`src/rtl/psum_pkg.sv`:
```
// Shared widths and FSM encoding for the partial-sum packing/unpacking pair.
package psum_pkg;
  localparam int DW    = 16;
  localparam int LANES = 4;
  localparam int PKD_W = DW * LANES;
  localparam int IDX_W = $clog2(LANES);

  typedef enum logic {
    IDLE = 1'b0,
    SEND = 1'b1
  } state_e;
endpackage

```
`src/rtl/psum_lane_sel.sv`:
```
// Lane select mux: lane 0 sits in the most significant DW bits of the hold word.
module psum_lane_sel
  import psum_pkg::*;
#(
  parameter int DW    = psum_pkg::DW,
  parameter int LANES = psum_pkg::LANES,
  parameter int IDX_W = $clog2(LANES)
) (
  input  logic [DW*LANES-1:0] hold,
  input  logic [IDX_W-1:0]    idx,
  output logic [DW-1:0]       dout
);

  always_comb begin
    dout = '0;
    for (int i = 0; i < LANES; i++) begin
      if (idx == IDX_W'(i)) begin
        dout = hold[DW*LANES-1-DW*i -: DW];
      end else begin
        dout = dout;
      end
    end
  end

endmodule

```
`src/rtl/psum_unpack.sv`:
```
// Splits a packed DW*LANES word into DW-wide lanes, lane 0 first, with valid/ready on both sides.
// Optional output dout_last is enabled by defining PSUM_UNPACK_LAST_EN.
module psum_unpack
  import psum_pkg::*;
#(
  parameter int DW    = psum_pkg::DW,
  parameter int LANES = psum_pkg::LANES
) (
  input  logic                       clk,
  input  logic                       rst_n,
  input  logic                       pkd_valid,
  output logic                       pkd_ready,
  input  logic [DW*LANES-1:0]        psum_pkd,
  output logic                       dout_valid,
  input  logic                       dout_ready,
  output logic [DW-1:0]              dout,
  output logic [$clog2(LANES)-1:0]   dout_idx,
`ifdef PSUM_UNPACK_LAST_EN
  output logic                       dout_last,
`endif
  output logic                       busy
);

  localparam int HW = DW * LANES;
  localparam int IW = $clog2(LANES);
  localparam logic [IW-1:0] LAST_IDX = IW'(LANES - 1);

  state_e        state_q, state_d;
  logic [IW-1:0] idx_q, idx_d;
  logic [HW-1:0] hold_q, hold_d;
  logic          last_lane;
  logic          xfer;

  assign last_lane = (idx_q == LAST_IDX);
  // A new word is only taken while idle or on the beat that drains the final lane.
  assign pkd_ready = (state_q == IDLE) ? 1'b1 : (last_lane && dout_ready);
  assign xfer      = pkd_valid && pkd_ready;

  always_comb begin
    state_d = state_q;
    idx_d   = idx_q;
    hold_d  = hold_q;
    case (state_q)
      IDLE: begin
        if (xfer) begin
          hold_d  = psum_pkd;
          idx_d   = '0;
          state_d = SEND;
        end else begin
          state_d = IDLE;
        end
      end
      SEND: begin
        if (dout_ready && last_lane) begin
          idx_d = '0;
          if (xfer) begin
            hold_d  = psum_pkd;
            state_d = SEND;
          end else begin
            state_d = IDLE;
          end
        end else if (dout_ready) begin
          idx_d = idx_q + IW'(1);
        end else begin
          idx_d = idx_q;
        end
      end
      default: begin
        state_d = IDLE;
        idx_d   = '0;
      end
    endcase
  end

  always_ff @(posedge clk) begin
    if (!rst_n) begin
      state_q <= IDLE;
      idx_q   <= '0;
      hold_q  <= '0;
    end else begin
      state_q <= state_d;
      idx_q   <= idx_d;
      hold_q  <= hold_d;
    end
  end

  psum_lane_sel #(
    .DW    (DW),
    .LANES (LANES),
    .IDX_W (IW)
  ) u_lane_sel (
    .hold (hold_q),
    .idx  (idx_q),
    .dout (dout)
  );

  assign dout_valid = (state_q == SEND);
  assign dout_idx   = idx_q;
  assign busy       = (state_q == SEND);
`ifdef PSUM_UNPACK_LAST_EN
  assign dout_last  = (state_q == SEND) && last_lane;
`endif

endmodule

```
`config.mk`:
```
export PLATFORM = ihp-sg13g2
export DESIGN_NAME = psum_unpack
export DESIGN_NICKNAME = d
export VERILOG_FILES = /design/src/rtl/psum_pkg.sv /design/src/rtl/psum_lane_sel.sv /design/src/rtl/psum_unpack.sv
export SDC_FILE = /design/constraint.sdc
export NUM_CORES = 1
export LEC_CHECK = 0
export BUFFER_PORTS_ARGS = -buffer_cell sg13g2_buf_2
export CORE_ASPECT_RATIO = 0.5
export CORE_UTILIZATION = 55
export DETAILED_ROUTE_END_ITERATION = 10
export GPL_TIMING_DRIVEN = 1
export PLACE_DENSITY = 0.83
export SETUP_SLACK_MARGIN = 0.05
export SLEW_MARGIN = 20
export SYNTH_ARGS = -nofsm -noshare
export SYNTH_HDL_FRONTEND = slang
export SYNTH_SLANG_ARGS = --single-unit
```
`constraint.sdc`:
```
create_clock -name clk -period 2.25 [get_ports clk]
set_clock_uncertainty 0.1 [all_clocks]
set_input_delay 0.45 -clock clk [delete_from_list [all_inputs] [get_ports clk]]
set_output_delay 0.45 -clock clk [all_outputs]
set_load 0.01 [all_outputs]
```
### Yosys cells after proc, flatten, opt, wreduce, memory -nomap -nowiden

Index checks and enable logic that the tools add are counted.
W data, S select, Z words.

* logic and storage cells: 30
* bits in writable memories: 0
* bits in latches: 0
* memories kept: 0
* output and inout bits: 21
* register bits after elaboration: 67
* memory bits (read-only): 0

* add/sub/neg operators: 1
* $lt $le $gt $ge: 0
* bitwise gates (word level): 1
* equal/unequal tests: 6
* divide/modulo/power cells: 0
* multiply operators: 0
* reduce and logical (&&, ||, !) cells: 4
* muxes and demuxes: 15
* shift operators: 0

Operators by type and width (count)
* $mux W64: 2
* $pmux W64 S2: 1
* $mux W16: 4
* $mux W2: 3
* $eq A2 B2 Y1 const B: 2
* $pmux W2 S2: 1
* $mux W1: 3
* $ne A3 B2 Y1 const B: 1
* $add A2 B1 Y2 const B: 1
* $eq A2 B1 Y1 const B: 1
* $logic_and A1 B1 Y1: 2
* $logic_not A2 Y1: 1
* $ne A2 B1 Y1 const B: 1
* $ne A2 B2 Y1 const B: 1
* $pmux W1 S2: 1
* $reduce_and A2 Y1: 1
* $not A1 Y1: 1

### Longest topological paths before layout

Gate-level depths: netlist of run 1.

* depth after elaboration: 7
* gate-level depth with buffers: 5
* depth with buffers taken out: 3

### Hierarchy

A second synthesis of run 1 with hierarchy kept.

* cell total of the unflattened synthesis: 320
* area total of the unflattened synthesis: 6972.7 µm²

Modules (own cells, without submodules)
* psum_unpack: area an instance 6181.6 µm², sequential area each 3282.2 µm², cells each 300, instances 1
* psum_lane_sel: area an instance 791.1 µm², sequential area each 0.0 µm², cells each 20, instances 1

### Worst setup path after synthesis of run 1

Ideal clock, no wire load.

* path kind: flip-flop to output port
* start: register idx_q[1], in the netlist dout_idx[1]
* end: output port dout[10]
* stages on the path, launching flop included: 4
* arrival time: 0.766 ns
* path slack: 0.934 ns
* required time: 1.700 ns
* path through: dfrbpq_1 buf_8 buf_4 mux4_1

* cells in the longest elaborated chain, start to end: 5
* elaborated cells between the ends (all ways): 8

Ends and longest elaborated chain
* start: declaration: RTL line psum_unpack.sv:29 `logic [IW-1:0] idx_q, idx_d;`
* start signal: assignment: RTL line psum_unpack.sv:82 `idx_q <= idx_d;`
* $logic_not A2 Y1: RTL line psum_lane_sel.sv:17 `if (idx == IDX_W'(i)) begin`
* $mux W16 (3 in a row): RTL line psum_lane_sel.sv:17
* $mux W16 (*): RTL line psum_lane_sel.sv:17
* end: declaration: RTL line psum_unpack.sv:16 `output logic [DW-1:0] dout,`

Mark *: on every way between the ends. The rest lies on a longest branch, timed or not.

### Worst setup path after layout of run 1

* start: register idx_q[1], in the netlist dout_idx[1]
* end: output port dout[13]

Same word-level chain as after synthesis.

==> metrics.txt, run 1 <==
status=finished, violations left; failing checks=max-fanout violations; DRT Pass-1 Iters=4; Layout Nets=574; IO Port Bufs=88; share of cells above drive strength 1=21.1%; core area=11,900 um2; crit start category=register; Warnings, synthesis=1; Routed wire per std cell=22.2 um; Slew HR=89.5%; IO Pins=89; # clock sinks=67; Final Setup Violations=0; hold_buf cts=0; initial antenna violation count=0; # DRC=0; hold_sp=hold_q[43]; Via density=4.90; Mapped Cells=320; most frequent cell after synthesis=and2_1; post-cts resize count=0; first-pass GRT wire length=18,000 um; chip width=193 um; Tcrit/Tclk final=79.8%; die area=21,900 um2; GP Congestion=0.500; die height=114 um; worst r2r src=dout_idx[1]; PD cells=399 nW/um2; f_max=557 MHz; Post-synth top cells=and2_1, dfrbpq_1, mux2_1; mapped cell area=6840 um2; Metal2 WL=6560 um; max-fanout violation count=1; post-synth top area cell=dfrbpq_1; Max Root-Sink Buffers=2; Metal4 wire len=54 um; final WL=11,500 um; final cell count without fillers=517; num rows=20; post-layout util=73.8%; Slew Limit Fails=0; max cap viols=0; TritonCTS clock tree=built; global-route usage over all layers=7.40%; Final min period=1800 ps; ys flop type=dfrbpq_1; # fillers=516; drt initial violations=122; pin count of the biggest net entering global routing=17; RSZ-0062 raised after global routing=no; grt ovf=0; number of global-route vias before repair=2,864; register area share after synthesis=48.0%; crit path kind=register to primary output; DR WL Metal3=4860 um; Initial Util=57.5%; Synth top area share=48.0%; CTS H-tree depth=4; top post-synthesis cells by area=dfrbpq_1, and2_1, mux2_1, mux4_1, buf_16; Layout area overhead=28.4%; setup total negative slack=0 ps; VDD IR max=2.91 mV; tap cells=0; Clock Latency Late Sink=290 ps; peak fanout along the critical path=8; root buffer cell=buf_8; Diodes inserted=0; Worst Setup End Kind=primary output; Crit path arrival time=1250 ps; synthesized flop and latch total=67; HPWL Detailed=9060 um; Worst-Margin Slew=264 ps; Fin. Hold Viols=0; Leak=0.262 uW; dpl cells=487; via count=2,531; Avg Inst Size Synth=21.4 um2; Yosys cell types=21; Required @ worst endpoint=1700 ps; Critical Path Source=dout_idx[1]; setup repair bufs after CTS=0; ANT nets after route=0; worst min-delay path category=register to register; CTS clk-pin slew, worst paths=30 ps; Inserted Clock Buffers=17
==> cell usage in the layout (no fill, tap or decap), drive strengths merged, types with 2 or more instances in the layout <==
| master | n |
|---|---|
| dfrbpq | 67 |
| buf | 145 |
| and2 | 129 |
| tiehi | 67 |
| mux4 | 16 |
| inv | 16 |
| mux2 | 64 |
| nand2 | 2 |
| a21oi | 4 |
==> final timing paths <==
check | endpoint | slack [ps] | cells past startpoint
worst min-delay path | hold_q[43] | 280 | 2
worst max register to register | hold_q[9] | 710 | 5
worst min register to register | hold_q[43] | 280 | 2
worst max-delay path | dout[13] | 450 | 3
==> critical path: stages, from the launching register on <==
cell and delay [ps]:
dfrbpq_1 300, buf_2 270, mux4_1 290, buf_2 90
==> cells by family after synthesis <==
kind of cell / after synthesis / synth area share [%]
buffers and inverters: 30 / 7.08
flip-flops: 67 / 48.0
other: 1 / 0.106
AND/OR/NAND/NOR: 136 / 18.0
multiplexers: 80 / 25.9
AO/OA/AOI/OAI: 6 / 0.901
==> power by group <==
group | switching [uW] | total (uW) | internal [uW]
logic | 110 | 273 | 163
registers | 22.8 | 1720 | 1700
clock network | 425 | 1500 | 1080
total | 558 | 3500 | 2940
==> metal layers <==
metal	global-route usage (%)	vias to the layer above	share of wire [%]
Metal1	-	1460	-
Metal3	11.3	16	42
Metal4	0	0	0.47
Metal5	0	-	0
Metal2	19.3	1055	57
==> sequential cells by signal, summed over array words and instances, names as in the netlist <==
name      count
hold_q       64
dout_idx      2
busy          1
==> final cells by class <==
class | count | area [um2] | area share, %
clock buffer | 17 | 749 | 8.53
clock inverter | 13 | 70.8 | 0.806
inverter | 3 | 16.3 | 0.186
multi-input combinational | 222 | 3070 | 34.9
sequential | 67 | 3280 | 37.4
tie | 67 | 486 | 5.54
timing repair buffer | 128 | 1110 | 12.6
==> stage by stage <==
| stage | hold WS, ps | power [uW] | area (um2) | setup slack [ps] |
|---|---|---|---|---|
| detailed placement | 272 | 2010 | 7960 | 513 |
| CTS | 260 | 3530 | 8780 | 421 |
| global placement | 270 | 2000 | 7960 | 526 |
| floorplan | 259 | 1940 | 7320 | 934 |
| global route | 265 | 3610 | 8780 | 363 |
| finish | 277 | 3500 | 8780 | 454 |
No activity file was read; power rests on OpenSTA's default activity.
==> inputs of run 2 (changes only) <==
--- a/config.mk
+++ b/config.mk
@@ -5,12 +5,13 @@
 export SDC_FILE = /design/constraint.sdc
 export NUM_CORES = 1
 export LEC_CHECK = 0
+export ABC_AREA = 1
 export BUFFER_PORTS_ARGS = -buffer_cell sg13g2_buf_2
 export CORE_ASPECT_RATIO = 0.5
-export CORE_UTILIZATION = 55
+export CORE_UTILIZATION = 50
 export DETAILED_ROUTE_END_ITERATION = 10
 export GPL_TIMING_DRIVEN = 1
-export PLACE_DENSITY = 0.83
+export PLACE_DENSITY = 0.8
 export SETUP_SLACK_MARGIN = 0.05
 export SLEW_MARGIN = 20
 export SYNTH_ARGS = -nofsm -noshare
==> constraint.sdc (replaced) <==
create_clock -name clk -period 1.6 [get_ports clk]
set_clock_uncertainty 0.1 [all_clocks]
set_input_delay 0.32 -clock clk [delete_from_list [all_inputs] [get_ports clk]]
set_output_delay 0.32 -clock clk [all_outputs]
set_load 0.01 [all_outputs]
==> metrics.txt, run 2 <==
Diodes inserted=0; GP Congestion=0.532; ANT nets after route=0; register area share after synthesis=46.7%; tap cells=0; post-synth top area cell=dfrbpq_1; Biggest register=hold_q; peak fanout along the critical path=7; root buffer cell=buf_8; top post-synthesis cells by area=dfrbpq_1, nand4_1, nand2_1, nor2b_1, nand2b_1; logic gate share of total power=10.6%; Leak=0.304 uW; Tcrit/Tclk final=94.2%; Clock Latency Late Sink=300 ps; Slew Limit Fails=0; commonest non-fill, non-tap cell in the layout=buf_2; Initial Util=53.0%; final cell count without fillers=705; synthesized flop and latch total=67; Mapped Cells=503; core area=13,300 um2; Avg Inst Size Synth=14.0 um2; Inserted Clock Buffers=17; grt ovf=0; Layout area overhead=31.7%; Fin. Hold Viols=0; Via density=5.22; f_max=664 MHz; Routed wire per std cell=22.4 um; DRT Pass-1 Iters=4; most frequent cell after synthesis=nand2_1; Worst-Margin Slew=213 ps; # clock sinks=67; via count=3,683; share of cells above drive strength 1=18.2%; Final min period=1510 ps; PD cells=556 nW/um2; Layout Nets=762; number of global-route vias before repair=3,892; num rows=21; Yosys cell types=18; Synth top area share=46.7%; CTS clk-pin slew, worst paths=30 ps; sequential power share=48.1%; ys flop type=dfrbpq_1; max FFs per register=64; Switching Share=17.9%; sw power=922 uW; worst min-delay path category=input port to register; crit start category=register; # DRC=0; Internal=4220 uW; CTS H-tree depth=4; VDD IR max=12.0 mV; drt initial violations=292; IO Pins=89; first-pass GRT wire length=24,900 um; max-fanout violation count=1; commonest cells after routing, fill and taps aside=buf_2, nand2_1, inv_1, tiehi; pin count of the biggest net entering global routing=17; failing checks=max-fanout violations; initial antenna violation count=0; HPWL Detailed=12,500 um; Slew HR=91.5%; global-route usage over all layers=9.10%; crit path kind=register to primary output; Final Setup Violations=0; dpl cells=674; hold_buf cts=0; mapped cell area=7030 um2; Max Root-Sink Buffers=2; Required @ worst endpoint=1180 ps; die area=24,100 um2; IO Port Bufs=88; clock share of power=41.3%; die height=119 um; Worst Setup End Kind=primary output; Crit path arrival time=1090 ps; max cap viols=0; setup total negative slack=0 ps; status=finished, violations left; Post-synth top cells=nand2_1, inv_1, dfrbpq_1; TritonCTS clock tree=built; Warnings, synthesis=1; RSZ-0062 raised after global routing=yes; final WL=15,800 um; chip width=203 um
run 2: cell families after synthesis:
family / share of synthesized area, %
and+or+nand+nor: 36.6
buffers and inverters: 11.2
AOI/OAI and AO/OA: 5.41
other: 0.103
DFF: 46.7
run 2: final cells by class:
cell class | count | area [um2]
tie cells | 67 | 486
inverters | 69 | 377
multi-input cells | 323 | 2960
clock buffers | 17 | 749
fillers | 683 | 4010
flip-flops and latches | 67 | 3290
clock inverters | 13 | 70.8
repair buffers | 149 | 1320
run 2: routing by layer:
| layer | wire length (um) | track usage, % | vias up |
|---|---|---|---|
| Metal1 | - | - | 1994 |
| Metal2 | 7810 | 21.8 | 1603 |
| Metal3 | 7470 | 15.4 | 86 |
| Metal4 | 486 | 0.0574 | 0 |
| Metal5 | 0 | 0 | - |
run 2: power groups by stage:
stage | logic (uW) | clock network, uW | registers, uW
3_3_place_gp | 522 | 0 | 2480
4_1_cts | 541 | 2140 | 2470
6_report | 547 | 2130 | 2470
3_5_place_dp | 533 | 0 | 2490
2_1_floorplan | 369 | 0 | 2470
5_1_grt | 607 | 2220 | 2480
run 2: repair_timing:
item	CTS	global route
gates resized for setup	13	7
endpoints found under the setup margin	16	15
setup buffers	0	1
run 2: critical path, cell delays in order (launching register included):
cell and delay (ps):
dfrbpq_2 230, nor2b_2 170, buf_2 150, a22oi_1 100, nand2_1 60, buf_2 80
run 2: path summary, 6_finish.rpt:
| check | startpoint | end | slack [ps] | cells past startpoint |
|---|---|---|---|---|
| setup / recovery | dout_idx[0] | dout[3] | 90 | 5 |
| hold / removal | rst_n | hold_q[16] | 150 | 3 |
| setup reg to reg | dout_idx[1] | hold_q[33] | 230 | 7 |
| hold reg to reg | hold_q[11] | hold_q[11] | 250 | 2 |
run 2: metrics by stage:
stage / util (%) / setup slack (ps) / total power, uW / hold slack (ps) / cell area (um2)
after floorplan: - / 414 / 2840 / 228 / 7510
after CTS: 69.4 / 57.1 / 5150 / 145 / 9210
after detailed placement: 63.0 / 213 / 3020 / 244 / 8360
after global placement: 63.0 / 222 / 3010 / 239 / 8360
final: 69.8 / 92.9 / 5140 / 153 / 9250
after global routing: 69.8 / 11.4 / 5310 / 155 / 9250
==> inputs of run 3 (changes only) <==
--- a/config.mk
+++ b/config.mk
@@ -8,6 +8,7 @@
 export ABC_AREA = 1
 export BUFFER_PORTS_ARGS = -buffer_cell sg13g2_buf_2
 export CORE_ASPECT_RATIO = 0.5
+export CORE_MARGIN = 30
 export CORE_UTILIZATION = 50
 export DETAILED_ROUTE_END_ITERATION = 10
 export GPL_TIMING_DRIVEN = 1
==> constraint.sdc (replaced) <==
create_clock -name clk -period 1.6 [get_ports clk]
set_clock_uncertainty 0.1 [all_clocks]
set_input_delay 0.24 -clock clk [delete_from_list [all_inputs] [get_ports clk]]
set_output_delay 0.24 -clock clk [all_outputs]
set_load 0.01 [all_outputs]
==> metrics.txt, run 3 (same netlist as run 2, synthesis figures left out) <==
critical path cell sequence=nor2_2 -> buf_1 -> a22oi_1 -> nand2_1 -> buf_2; finished layout cell area=9270 um2; # clock sinks=67; max FFs per register=64; hold_buf cts=0; die height=144 um; Fin. Hold Viols=0; GP Congestion=0.538; Worst Setup End Kind=primary output; hold depth=3; setup slack after layout=138 ps; Layout Nets=768; commonest non-fill, non-tap cell in the layout=buf_2; grt ovf=0; f_max=684 MHz; ANT nets after route=0; Worst-Margin Slew=313 ps; initial antenna violation count=0; setup total negative slack=0 ps; hold_sp=rst_n; Slew HR=87.5%; share of cells above drive strength 1=18.1%; worst r2r src=dout_idx[0]; core area=13,900 um2; Inserted Clock Buffers=17; Place WS=190 ps; tap cells=0; die area=32,700 um2; RSZ-0062 raised after global routing=no; max-fanout violation count=1; IO Pins=89; PD cells=556 nW/um2; failing checks=max-fanout violations; pin count of the biggest net entering global routing=17; Initial Util=50.6%; crit start category=register; VDD IR max=19.4 mV; Register-to-Register Path Depth=8; worst min-delay path category=input port to register; reg-to-reg slack, setup=210 ps; Max Root-Sink Buffers=2; Required @ worst endpoint=1260 ps; CTS H-tree depth=4; peak fanout along the critical path=7; IO Port Bufs=88; Biggest register=hold_q; Final Setup Violations=0; Layout area overhead=31.9%; num rows=22; Worst Hold Path EP=hold_q[29]; Clock Latency Late Sink=290 ps; HPWL Detailed=13,300 um; Diodes inserted=0; Crit path arrival time=1120 ps; # DRC=0; first-pass GRT wire length=25,100 um; post-layout util=66.7%; RR Endpoint=hold_q[59]; commonest cells after routing, fill and taps aside=buf_2, nand2_1, inv_1, tiehi; final WL=16,800 um; Routed wire per std cell=23.6 um; PnR Total Power=5150 uW; CTS clk-pin slew, worst paths=30 ps; Worst path max stage delay=220 ps; global-route usage over all layers=6.95%; Leak=0.351 uW; DRT Pass-1 Iters=4; crit path kind=register to primary output; area of placed instances=8390 um2; Tcrit/Tclk final=91.4%; Max stage delay cell, worst path=dfrbpq_2; via count=3,688; max cap viols=0; Final min period=1460 ps; Slew Limit Fails=0; drt initial violations=259; number of global-route vias before repair=3,824; TritonCTS clock tree=built; Via density=5.19; root buffer cell=buf_8; status=finished, violations left; chip width=228 um
-- run 3: cell types whose count changed in the layout (fill, tap and decap cells not counted), sizes merged --
cell | before | now
buf | 166 | 172
-- run 3: worst max path at each step --
stage,slack (ps),cells after the start,start,to
3_3_place_gp,220,7,dout_idx[0],hold_q[14]
4_1_cts,50,5,dout_idx[0],dout[8]
6_report,140,5,dout_idx[0],dout[0]
3_5_place_dp,190,7,dout_idx[0],hold_q[30]
2_1_floorplan,490,6,dout_idx[0],dout[1]
5_1_grt,40,6,dout_idx[0],dout[14]
-- run 3: repair_timing --
action                                  in CTS  in global routing
resized for setup                            4                  7
setup buffers                                0                  4
endpoints found under the setup margin      15                 19
gates cloned                                 0                  0
-- run 3: layout make-up --
| cell class | count | area, um2 |
|---|---|---|
| tie | 67 | 486 |
| inverter | 69 | 376 |
| clock inverter | 13 | 70.8 |
| sequential | 67 | 3290 |
| fill | 695 | 4620 |
| clock buffer | 17 | 749 |
| timing repair buffer | 155 | 1350 |
| multi-input combinational | 323 | 2950 |
-- run 3: critical path, delay by kind of cell (launching register included) --
family,cells,cell delay [ps]
buf+inv,2,290
simple gates,2,200
compound gates,1,130
flops,1,220
-- run 3: routing by layer --
metal / up-vias / track usage [%] / wire length [um]
Metal1: 2015 / - / -
Metal2: 1586 / 17.3 / 8940
Metal3: 87 / 11.2 / 7410
Metal4: 0 / 0 / 441
Metal5: - / 0 / 0
-- run 3: power breakdown --
| group | switching [uW] | total, uW | internal (uW) |
|---|---|---|---|
| logic | 269 | 549 | 279 |
| registers | 47.7 | 2470 | 2420 |
| clock network | 616 | 2130 | 1520 |
| total | 933 | 5150 | 4220 |
-- run 3: metrics by stage --
stage,hold slack (ps),cells
finish,73.3,711
global route,72.7,711
CTS,57.0,707
detailed placement,239,677
global placement,240,677
floorplan,228,569
